===== config.mk =====
export PLATFORM = asap7
export DESIGN_NAME = string_reader
export DESIGN_NICKNAME = d
export VERILOG_FILES = /design/src/rtl/str_pkg.sv /design/src/rtl/byte_select.sv /design/src/rtl/string_reader.sv
export SDC_FILE = /design/constraint.sdc
export NUM_CORES = 1
export LEC_CHECK = 0
export BUFFER_PORTS_ARGS = -buffer_cell BUFx2_ASAP7_75t_R
export CORE_UTILIZATION = 58
export CORNER = TC
export DETAILED_ROUTE_END_ITERATION = 12
export PLACE_DENSITY = 0.88
export REMOVE_ABC_BUFFERS = 1
export SLEW_MARGIN = 30
export SYNTH_ARGS = -nofsm -noshare
export SYNTH_HDL_FRONTEND = slang
export SYNTH_SLANG_ARGS = --single-unit

===== constraint.sdc =====
# times in ps, capacitances in fF
create_clock -name clk -period 529 [get_ports clk]
set_input_delay 52.9 -clock clk [delete_from_list [all_inputs] [get_ports clk]]
set_output_delay 52.9 -clock clk [all_outputs]
set_load 1 [all_outputs]

===== src/rtl/str_pkg.sv =====
// Shared types and constants for the print-string syscall engine.
package str_pkg;

  typedef enum logic [1:0] {
    IDLE  = 2'd0,
    FETCH = 2'd1,
    EMIT  = 2'd2,
    DONE  = 2'd3
  } state_t;

  localparam int unsigned SYSCALL_PRINT_STRING = 4;
  localparam int unsigned BYTE_W               = 8;
  localparam int unsigned WORD_W               = 32;

endpackage


===== src/rtl/byte_select.sv =====
// Picks one little-endian byte out of a 32-bit memory word.
module byte_select
  import str_pkg::*;
(
  input  logic [WORD_W-1:0] word,
  input  logic [1:0]        offset,
  output logic [BYTE_W-1:0] sel_byte_c
);

  always_comb begin
    sel_byte_c = word[7:0];
    case (offset)
      2'd0:    sel_byte_c = word[7:0];
      2'd1:    sel_byte_c = word[15:8];
      2'd2:    sel_byte_c = word[23:16];
      default: sel_byte_c = word[31:24];
    endcase
  end

endmodule


===== src/rtl/string_reader.sv =====
// Print-string engine: fetches words of a null-terminated string from data
// memory and hands out one character per valid/ready handshake.
module string_reader
  import str_pkg::*;
#(
  parameter int unsigned MAX_LEN = 256,
  parameter int unsigned LEN_W   = 9
) (
  input  logic              clk,
  input  logic              rst_n,
  input  logic              start,
  input  logic [31:0]       str_addr,
  output logic              mem_read,
  output logic [31:0]       mem_address,
  input  logic [31:0]       mem_read_data,
  output logic [7:0]        char_out,
  output logic              char_valid,
  input  logic              char_ready,
  output logic              busy,
  output logic              done,
  output logic              truncated,
  output logic [LEN_W-1:0]  length
);

  state_t            state;
  logic [31:0]       ptr;
  logic [31:0]       word;
  logic [LEN_W-1:0]  count;

  logic [31:0]       ptr_inc;
  logic [LEN_W-1:0]  count_inc;
  logic [31:0]       sel_word;
  logic [1:0]        sel_off;
  logic [7:0]        sel_byte_c;

  assign ptr_inc   = ptr + 32'd1;
  assign count_inc = count + LEN_W'(1);

  // In FETCH the first byte comes straight from memory; in EMIT it is the next byte of the held word.
  always_comb begin
    sel_word = word;
    sel_off  = ptr_inc[1:0];
    if (state == FETCH) begin
      sel_word = mem_read_data;
      sel_off  = ptr[1:0];
    end
  end

  byte_select u_byte_select (
    .word       (sel_word),
    .offset     (sel_off),
    .sel_byte_c (sel_byte_c)
  );

  always_ff @(posedge clk or negedge rst_n) begin
    if (!rst_n) begin
      state       <= IDLE;
      ptr         <= '0;
      word        <= '0;
      count       <= '0;
      mem_read    <= 1'b0;
      mem_address <= '0;
      char_out    <= '0;
      char_valid  <= 1'b0;
      busy        <= 1'b0;
      done        <= 1'b0;
      truncated   <= 1'b0;
      length      <= '0;
    end else begin
      done     <= 1'b0;
      mem_read <= 1'b0;
      case (state)
        IDLE: begin
          if (start) begin
            ptr         <= str_addr;
            count       <= '0;
            mem_read    <= 1'b1;
            mem_address <= {str_addr[31:2], 2'b00};
            busy        <= 1'b1;
            state       <= FETCH;
          end
        end
        FETCH: begin
          word       <= mem_read_data;
          char_out   <= sel_byte_c;
          char_valid <= (sel_byte_c != 8'd0);
          state      <= EMIT;
        end
        EMIT: begin
          if (!char_valid) begin
            // Current byte is the terminator: finish without emitting it.
            state     <= DONE;
            done      <= 1'b1;
            busy      <= 1'b0;
            truncated <= 1'b0;
            length    <= count;
          end else if (char_ready) begin
            count <= count_inc;
            ptr   <= ptr_inc;
            if (count_inc == LEN_W'(MAX_LEN)) begin
              state      <= DONE;
              done       <= 1'b1;
              busy       <= 1'b0;
              truncated  <= 1'b1;
              length     <= count_inc;
              char_valid <= 1'b0;
            end else if (ptr[1:0] == 2'd3) begin
              state       <= FETCH;
              mem_read    <= 1'b1;
              mem_address <= {ptr_inc[31:2], 2'b00};
              char_valid  <= 1'b0;
            end else begin
              char_out   <= sel_byte_c;
              char_valid <= (sel_byte_c != 8'd0);
            end
          end
        end
        DONE: begin
          state <= IDLE;
        end
        default: begin
          state <= IDLE;
        end
      endcase
    end
  end

endmodule


==> out/qor.csv, run 1 <==
metric,value,unit
status,"finished, final reports clean",
rows,49,
period_needed,440.4,ps
fin_tns_setup,0,ps
cts-buffers-inserted,17,
final_common_cell,BUFx2,
ant_nets,0,
avgSynthCellArea,0.1396,µm²
hp-start,str_addr[4],
fin_skew,6.011,ps
ctsRootBufferMaster,BUFx4,
gp_congestion,0.5547,
postSynthCellCount,749,
routed_wl,2170,µm
yosysSeqAreaShare,46.05,%
via_per_inst,7.255,
synth_area,104.6,µm²
cts_resized,0,
synthFlopType,DFFASRHQNx1,
dr.pass1.iters,4,
grt_pass1_vias,7228,
worstSkewPairLatency,84,ps
vdd_drop_max,4.835,mV
final_cell_mix,"BUFx2, DFFASRHQNx1, TIEHIx1, INVx1",
synthArstFlopShare,100.0,%
final.period_utilization,83.25,%
worstPathMaxFanout,12,
htreeDepth,4,
antenna_cells,0,
tightest_slew,162.3,ps
max_freq,2271,MHz
yosysTopAreaCellShare,46.05,%
synth-seq-cells,127,
crit_top_cell,OR4x1,
crit_buf_inv,0,
crit_chain,"OR5x1, OR4x1, OR3x1, OR4x1, XOR2x2, NAND2x2, AOI22x1",
cp-startpoint,ptr[0],
reg2reg_from,ptr[0],
io_buffers,119,
power,0.001773,W
final-hold-violation-count,0,
die_width,15.43,µm
yosys-top-cells-area,"DFFASRHQNx1, OA21x2, AO21x1, NAND2x1, INVx1",
dp_slack,93.72,ps
dpl.cell_count,1053,
nNetsFinal,1058,
die_y,15.43,µm
postCtsSetupBuffers,0,
cts_tree,built,
yosysUniqueCellTypes,34,
instances_no_fill,1099,
cp_slowest_stage_delay,88,ps
dieArea,238.0,µm²
grt_max_degree,56,
path_class,reg -> reg,
final_layout_size_suffix_gt1_share,31.07,%
worstSetupEndpointType,flip-flop,
hp-class,in -> reg,
syn_to_final_growth,20.37,%
drcViolationCount,0,
yosysTopAreaCell,DFFASRHQNx1,
rsz0062_at_grt,no,
cts_buffer_depth,2,
fin_ws,88.60,ps
drv_slew,0,
vias,7973,
cpLargestDelayFamily,simple AND/OR/NAND/NOR gates,
start_util,59.01,%
grt-ovfl-total,0,
synth_warnings,1,
pwr_density_cell,14090,nW/µm²
dpl.hpwl,1544,µm
final-setup-viol-count,0,
core-area,177.2,µm²
p_leak,84.88,nW
routedWlPerCell,1.975,µm
max-cap-violations,0,
ctsHoldBuffers,15,
io_pins,122,
drt-initial-drc-count,205,
track_usage,11.03,%
arrival,501,ps
slew_headroom,49.30,%
critPathSlowestCell,DFFASRHQNx1,
clock_sinks,127,
required,589,ps
holdWs,9.254,ps
clk_pin_slew,14,ps
grt_pass1_wl,3472,µm
critical_path.startpoint_type,flip-flop,
## worst paths after layout
check	slack, ps	cells after the start	endpoint
worst max-delay path	89	7	ptr[31]
worst min-delay path	9	4	mem_address[4]
worst max register to register	89	7	ptr[31]
worst min register to register	58	1	mem_address[20]
max in group asynchronous	398	5	ptr[27]
min in group asynchronous	10	3	word[1]
## state kept, by name, indices dropped and copies added, names as in the netlist, 2 cells and up
| register | cells |
|---|---|
| count | 9 |
| word | 32 |
| char_out | 8 |
| ptr | 32 |
| state | 2 |
| length | 9 |
| mem_address | 30 |
## routing by layer
layer	global-route usage [%]	vias up	routed length, µm
M7	0	-	0
M4	3.179	94	283
M1	-	2945	-
M3	22.13	648	1088
M2	25.16	4286	713
M6	0	0	0
M5	3.660	0	84
## where the power goes
part / internal (W) / leakage (nW) / switching [W]
combinational: 0.000423 / 54.5 / 0.000435
sequential: 0.000489 / 22.7 / 0.000120
clock: 0.000197 / 7.67 / 0.000109
total: 0.00111 / 84.9 / 0.000664
## cells by family after synthesis
group / after synthesis / synth area share [%]
buffers and inverters: 146 / 7.726
XOR/XNOR: 9 / 1.381
other: 2 / 0.08367
AO/OA/AOI/OAI: 254 / 26.40
flip-flops: 127 / 46.05
AND/OR/NAND/NOR: 211 / 18.37
## layout make-up
cell class / instances / area [µm²]
clock buffer: 28 / 5.132
clock inverter: 2 / 0.1604
fill: 879 / 51.32
inverter: 94 / 4.112
multi-input combinational: 474 / 48.25
sequential: 127 / 48.14
tap: 98 / 2.858
tie: 129 / 5.642
timing repair buffer: 147 / 11.56
## tightest hold or removal path: cells and delay by family
kind                   cells  cell delay, ps
AO/OA/AOI/OAI              2              29
buffers and inverters      1              17
AND/OR/NAND/NOR            1               8
## synth_stat cells (5+ instances only)
cell type	instances
DFFASRHQNx1	127
INVx1	94
AO21x1	69
OA21x2	69
NAND2x1	56
BUFx2	48
OR3x1	46
AND3x1	29
OAI21x1	29
AND2x2	28
AOI21x1	18
OR4x1	17
AO22x1	16
AO32x1	14
OA211x2	14
OR2x2	12
AO221x1	11
AOI22x1	11
NOR2x1	10
OR5x1	5
XOR2x2	5
## stage by stage
step / area [µm²] / util [%]
floorplan: 106.1 / -
global placement: 118.8 / 67.03
detailed placement: 119.4 / 67.39
CTS: 125.8 / 70.99
global route: 125.9 / 71.03
finish: 125.9 / 71.03
(Power assumes the default switching activity.)
==> inputs of run 2 (changes only) <==
==> constraint.sdc (replaced) <==
# times in ps, capacitances in fF
create_clock -name clk -period 442 [get_ports clk]
set_input_delay 44.2 -clock clk [delete_from_list [all_inputs] [get_ports clk]]
set_output_delay 44.2 -clock clk [all_outputs]
set_load 1 [all_outputs]
==> out/qor.csv, run 2 (synthesized netlist as in run 1, its figures left out) <==
metric,value,unit,change
status,"finished, final reports clean",,unchanged
grt_pass1_vias,7353,,"was 7,228"
cts_resized,0,,unchanged
final_common_cell,BUFx2,,unchanged
hp-start,mem_read_data[15],,was str_addr[4]
drcViolationCount,0,,unchanged
reg2reg_to,mem_address[25],,was ptr[31]
rr_worst_depth,7,,unchanged
start_util,59.01,%,unchanged
grt_pass1_wl,3533,µm,was 3472 µm
critPathSlowestCell,DFFASRHQNx1,,unchanged
critical_path.startpoint_type,flip-flop,,unchanged
crit_top_cell,OR4x1,,unchanged
fin_tns_setup,0,ps,unchanged
rows,49,,unchanged
rrSetupSlack,40,ps,was 89 ps
dpl.cell_count,1058,,"was 1,053"
gp_congestion,0.5434,,was 0.5547
via_per_inst,7.289,,was 7.255
clk_pin_slew,15,ps,was 14 ps
clock_sinks,127,,unchanged
hold_path_depth,3,,was 4
reg2reg_from,ptr[2],,was ptr[0]
worstSetupEndpointType,flip-flop,,unchanged
fin_ws,39.63,ps,was 88.60 ps
grt_max_degree,74,,was 56
tightest_slew,189.3,ps,was 162.3 ps
multi_input_area,48.25,µm²,unchanged
slew_headroom,40.84,%,was 49.30%
cp-startpoint,ptr[2],,was ptr[0]
final-hold-violation-count,0,,unchanged
dpl.hpwl,1514,µm,was 1544 µm
hp-class,in -> reg,,unchanged
cts_tree,built,,unchanged
io_buffers,119,,unchanged
path_class,reg -> reg,,unchanged
routed_wl,2187,µm,was 2170 µm
routedWlPerCell,1.965,µm,was 1.975 µm
track_usage,11.25,%,was 11.03%
postCtsSetupBuffers,0,,unchanged
required,504,ps,was 589 ps
final-seq-area,48.14,µm²,unchanged
max_freq,2485,MHz,was 2271 MHz
cts-buffers-inserted,17,,unchanged
drt-initial-drc-count,283,,was 205
instances_no_fill,1113,,"was 1,099"
nNetsFinal,1072,,"was 1,058"
drv_slew,0,,unchanged
die_y,15.43,µm,unchanged
p_leak,85.18,nW,was 84.88 nW
htreeDepth,4,,unchanged
final.period_utilization,91.03,%,was 83.25%
vias,8113,,"was 7,973"
crit_buf_inv,0,,unchanged
antenna_cells,0,,unchanged
crit_chain,"OR5x1, OR4x1, OR4x1, OR3x1, AOI211x1, AO21x1, OA21x2",,"was OR5x1, OR4x1, OR3x1, OR4x1, XOR2x2, NAND2x2, AOI22x1"
final-setup-viol-count,0,,unchanged
grt-ovfl-total,0,,unchanged
worstSkewPairLatency,83,ps,was 84 ps
core-area,177.2,µm²,unchanged
ctsHoldBuffers,15,,unchanged
dr.pass1.iters,4,,unchanged
dieArea,238.0,µm²,unchanged
worstPathMaxFanout,12,,unchanged
reg_top3,"ptr x32, word x32, mem_address x30",,unchanged
rsz0062_at_grt,no,,unchanged
cp_slowest_stage_delay,79,ps,was 88 ps
pwr_density_cell,16800,nW/µm²,"was 14,090 nW/µm²"
cts_buffer_depth,2,,unchanged
io_pins,122,,unchanged
vdd_drop_max,5.795,mV,was 4.835 mV
final_cell_mix,"BUFx2, DFFASRHQNx1, TIEHIx1, INVx1",,unchanged
syn_to_final_growth,20.88,%,was 20.37%
dp_slack,47.70,ps,was 93.72 ps
period_needed,402.4,ps,was 440.4 ps
max-cap-violations,0,,unchanged
ctsRootBufferMaster,BUFx4,,unchanged
ant_nets,0,,unchanged
hold_end,word[15],,was mem_address[4]
fill_cells,932,,was 879
arrival,465,ps,was 501 ps
final_layout_size_suffix_gt1_share,32.02,%,was 31.07%
fin_skew,5.029,ps,was 6.011 ps
cpLargestDelayFamily,simple AND/OR/NAND/NOR gates,,unchanged
die_width,15.43,µm,unchanged
[run 2: changes by cell type in the layout (fill, tap and decap cells not counted), sizes merged]
cell | before | now
BUF | 175 | 188
INV | 96 | 97
[run 2: final cells by class]
| cell class | instances | area share (%) |
|---|---|---|
| clock buffer | 27 | 3.876 |
| sequential | 127 | 38.09 |
| inverter | 94 | 3.253 |
| tie | 129 | 4.465 |
| multi-input combinational | 474 | 38.18 |
| tap | 98 | 2.261 |
| clock inverter | 3 | 0.1846 |
| timing repair buffer | 161 | 9.691 |
[run 2: routing by layer]
metal,track usage (%),up-vias,wire (µm)
M7,0,-,0
M6,0,0,0
M5,3.965,0,94
M4,2.951,104,268
M3,22.42,668,1107
M2,25.93,4368,717
M1,-,2973,-
[run 2: report_power, final]
group	switching (W)	internal (W)	total [W]
logic	0.000538	0.000514	0.00105
clock network	0.000131	0.000225	0.000356
registers	0.000129	0.000586	0.000715
total	0.000799	0.00132	0.00212
[run 2: worst max path at each step]
stage                            endpoint  slack, ps  cells after the start
after floorplan            mem_address[3]       -172                      7
after global placement            ptr[31]         53                      7
after detailed placement  mem_address[25]         48                      7
after CTS                 mem_address[25]         44                      7
after global routing      mem_address[25]         32                      7
final                     mem_address[25]         40                      7
[run 2: metrics by stage]
stage	utilization, %	instance area [µm²]	power (W)	hold slack (ps)
after CTS	70.92	125.7	0.002120	0.3983
after global placement	67.40	119.4	0.001744	56.75
final	71.33	126.4	0.002124	3.339
after floorplan	-	106.1	0.001543	23.04
after global routing	71.33	126.4	0.002198	0.02490
after detailed placement	67.40	119.4	0.001761	57.38
[run 2: worst min-delay path: stages]
cell    delay, ps
BUFx2          15
BUFx2          17
OA21x2         24
==> inputs of run 3 (changes only) <==
--- a/config.mk
+++ b/config.mk
@@ -5,6 +5,7 @@
 export SDC_FILE = /design/constraint.sdc
 export NUM_CORES = 1
 export LEC_CHECK = 0
+export ABC_AREA = 1
 export BUFFER_PORTS_ARGS = -buffer_cell BUFx2_ASAP7_75t_R
 export CORE_UTILIZATION = 58
 export CORNER = TC
==> out/qor.csv, run 3 <==
metric,value,unit,change
critPathSlowestCell,DFFASRHQNx1,,unchanged
critical_path.startpoint_type,flip-flop,,unchanged
fin_skew,5.528,ps,was 5.029 ps
crit_chain,"OR2x2, OR3x1, NOR2x2, AND3x4, NAND2x2, OAI21x1, OAI21x1, BUFx3, NOR2x1, AOI21x1",,"was OR5x1, OR4x1, OR4x1, OR3x1, AOI211x1, AO21x1, OA21x2"
fill_cells,918,,was 932
crit_top_cell,OAI21x1,,was OR4x1
cp_slowest_stage_delay,79,ps,about the same
grt_max_degree,78,,was 74
yosysUniqueCellTypes,35,,was 34
dieArea,242.8,µm²,was 238.0 µm²
die_width,15.58,µm,was 15.43 µm
ctsHoldBuffers,54,,was 15
track_usage,10.82,%,was 11.25%
htreeDepth,4,,unchanged
drt-initial-drc-count,217,,was 283
cts-buffers-inserted,17,,unchanged
routed_wl,2113,µm,was 2187 µm
synth_warnings,1,,unchanged
grt-ovfl-total,0,,unchanged
synthXorXnorAreaFrac,2.997,%,was 1.381%
postSynthCellCount,762,,was 749
avgSynthCellArea,0.1404,µm²,was 0.1396 µm²
worstSetupEndpointType,flip-flop,,unchanged
yosysTopAreaCellShare,44.99,%,was 46.05%
cts_buffer_depth,2,,unchanged
clk_pin_slew,15,ps,about the same
io_pins,122,,unchanged
max-cap-violations,0,,unchanged
slew_headroom,48.03,%,was 40.84%
gp_congestion,0.5882,,was 0.5434
final.period_utilization,91.14,%,was 91.03%
final-hold-violation-count,0,,unchanged
crit_buf_inv,1,,was 0
cts_resized,0,,unchanged
synth_compound_area_share,21.40,%,was 26.40%
vias,7601,,"was 8,113"
io_buffers,119,,unchanged
synth-seq-cells,127,,unchanged
hp-class,in -> reg,,unchanged
via_per_inst,6.425,,was 7.289
die_y,15.58,µm,was 15.43 µm
yosysTopAreaCell,DFFASRHQNx1,,unchanged
yosys-top-cells-count,"DFFASRHQNx1, NOR2x1, INVx1, NAND2x1, OAI21x1",,"was DFFASRHQNx1, INVx1, AO21x1, OA21x2, NAND2x1"
ant_nets,0,,unchanged
rsz0062_at_grt,no,,unchanged
reg_top3,"ptr x32, word x32, mem_address x30",,unchanged
postCtsSetupBuffers,0,,unchanged
syn_to_final_growth,24.13,%,was 20.88%
start_util,58.49,%,was 59.01%
routedWlPerCell,1.786,µm,was 1.965 µm
tightest_slew,166.3,ps,was 189.3 ps
grt_pass1_wl,3422,µm,was 3533 µm
clock_sinks,127,,unchanged
yosys.area_share.simple,22.98,%,was 18.37%
yosysSeqAreaShare,44.99,%,was 46.05%
synth.most_common_cell,DFFASRHQNx1,,unchanged
vdd_drop_max,6.702,mV,was 5.795 mV
ctsRootBufferMaster,BUFx4,,unchanged
power,0.002165,W,was 0.002124 W
synthArstFlopShare,100.0,%,unchanged
synthFlopType,DFFASRHQNx1,,unchanged
cts_tree,built,,unchanged
final_util,72.60,%,was 71.33%
worstSkewPairLatency,83,ps,about the same
antenna_cells,0,,unchanged
final_layout_size_suffix_gt1_share,27.61,%,was 32.02%
yosys-top-cells-area,"DFFASRHQNx1, NOR2x1, OAI21x1, AOI21x1, NAND2x1",,"was DFFASRHQNx1, OA21x2, AO21x1, NAND2x1, INVx1"
final-setup-viol-count,0,,unchanged
synth_area,107.0,µm²,was 104.6 µm²
status,"finished, final reports clean",,unchanged
pwr_density_cell,16300,nW/µm²,"was 16,800 nW/µm²"
required,503,ps,was 504 ps
worstPathMaxFanout,18,,was 12
rows,50,,was 49
dpl.hpwl,1496,µm,was 1514 µm
cpLargestDelayFamily,simple AND/OR/NAND/NOR gates,,unchanged
drcViolationCount,0,,unchanged
nNetsFinal,1138,,"was 1,072"
p_leak,87.15,nW,was 85.18 nW
core-area,183.0,µm²,was 177.2 µm²
final_cell_mix,"BUFx2, DFFASRHQNx1, TIEHIx1, NOR2x1, INVx1",,"was BUFx2, DFFASRHQNx1, TIEHIx1, INVx1"
synthAdderAreaFrac,0,%,unchanged
arrival,464,ps,was 465 ps
period_needed,402.8,ps,was 402.4 ps
dr.pass1.iters,4,,unchanged
grt_pass1_vias,7090,,"was 7,353"
path_class,reg -> reg,,unchanged
max_freq,2482,MHz,was 2485 MHz
final_common_cell,BUFx2,,unchanged
drv_slew,0,,unchanged
synth_comb_area_leader,simple AND/OR/NAND/NOR gates,,was compound AO/OA/AOI/OAI gates
-- run 3: through the flow --
stage               hold slack, ps  area, µm²  instances  setup TNS (ps)  setup WS, ps
floorplan                    23.04      109.2        852          -20534        -326.2
global placement             53.43      122.4       1087               0         51.68
detailed placement           53.91      122.4       1087               0         43.24
CTS                         0.2301      131.6       1173               0         43.53
global route               0.05112      132.8       1183               0         29.01
finish                       2.911      132.8       1183               0         39.18
-- run 3: power breakdown --
part,internal (W),switching [W]
Combinational,0.000453,0.000713
Sequential,0.000555,0.000103
Clock,0.000184,0.000157
Total,0.00119,0.000974
-- run 3: worst paths after layout --
check / startpoint / slack [ps] / to / cells after the start
max in group asynchronous: rst_n / 324 / word[21] / 6
min in group asynchronous: rst_n / 12 / mem_address[11] / 4
worst max register to register: count[0] / 39 / mem_address[19] / 10
worst max-delay path: count[0] / 39 / mem_address[19] / 10
worst min register to register: word[10] / 53 / word[10] / 1
worst min-delay path: str_addr[21] / 3 / ptr[21] / 4
-- run 3: worst register-to-register path: stages, from the launching register on --
cell and delay (ps):
DFFASRHQNx1 79, OR2x2 38, OR3x1 27, NOR2x2 18
AND3x4 33, NAND2x2 13, OAI21x1 24, OAI21x1 39
BUFx3 59, NOR2x1 34, AOI21x1 18
-- run 3: cells by family after synthesis --
logic type	Yosys count
other cells	2
simple gates	259
xor+xnor	20
compound gates	210
buf+inv	144
flops	127
-- run 3: layout make-up --
cell class	count	area, µm²	share of cell area [%]
sequential	127	48.14	36.24
clock buffer	18	3.572	2.689
clock inverter	14	1.720	1.295
multi-input combinational	489	50.71	38.17
tap	100	2.916	2.195
inverter	107	4.695	3.534
tie	129	5.642	4.248
timing repair buffer	199	15.44	11.62
-- run 3: layer usage --
| layer | global-route usage, % | wire length (µm) | share of wire, % |
|---|---|---|---|
| M2 | 24.75 | 747 | 35 |
| M3 | 22.59 | 1095 | 52 |
| M4 | 2.576 | 209 | 9.9 |
| M5 | 2.963 | 60 | 2.8 |
| M6 | 0 | 0 | 0 |
| M7 | 0 | 0 | 0 |
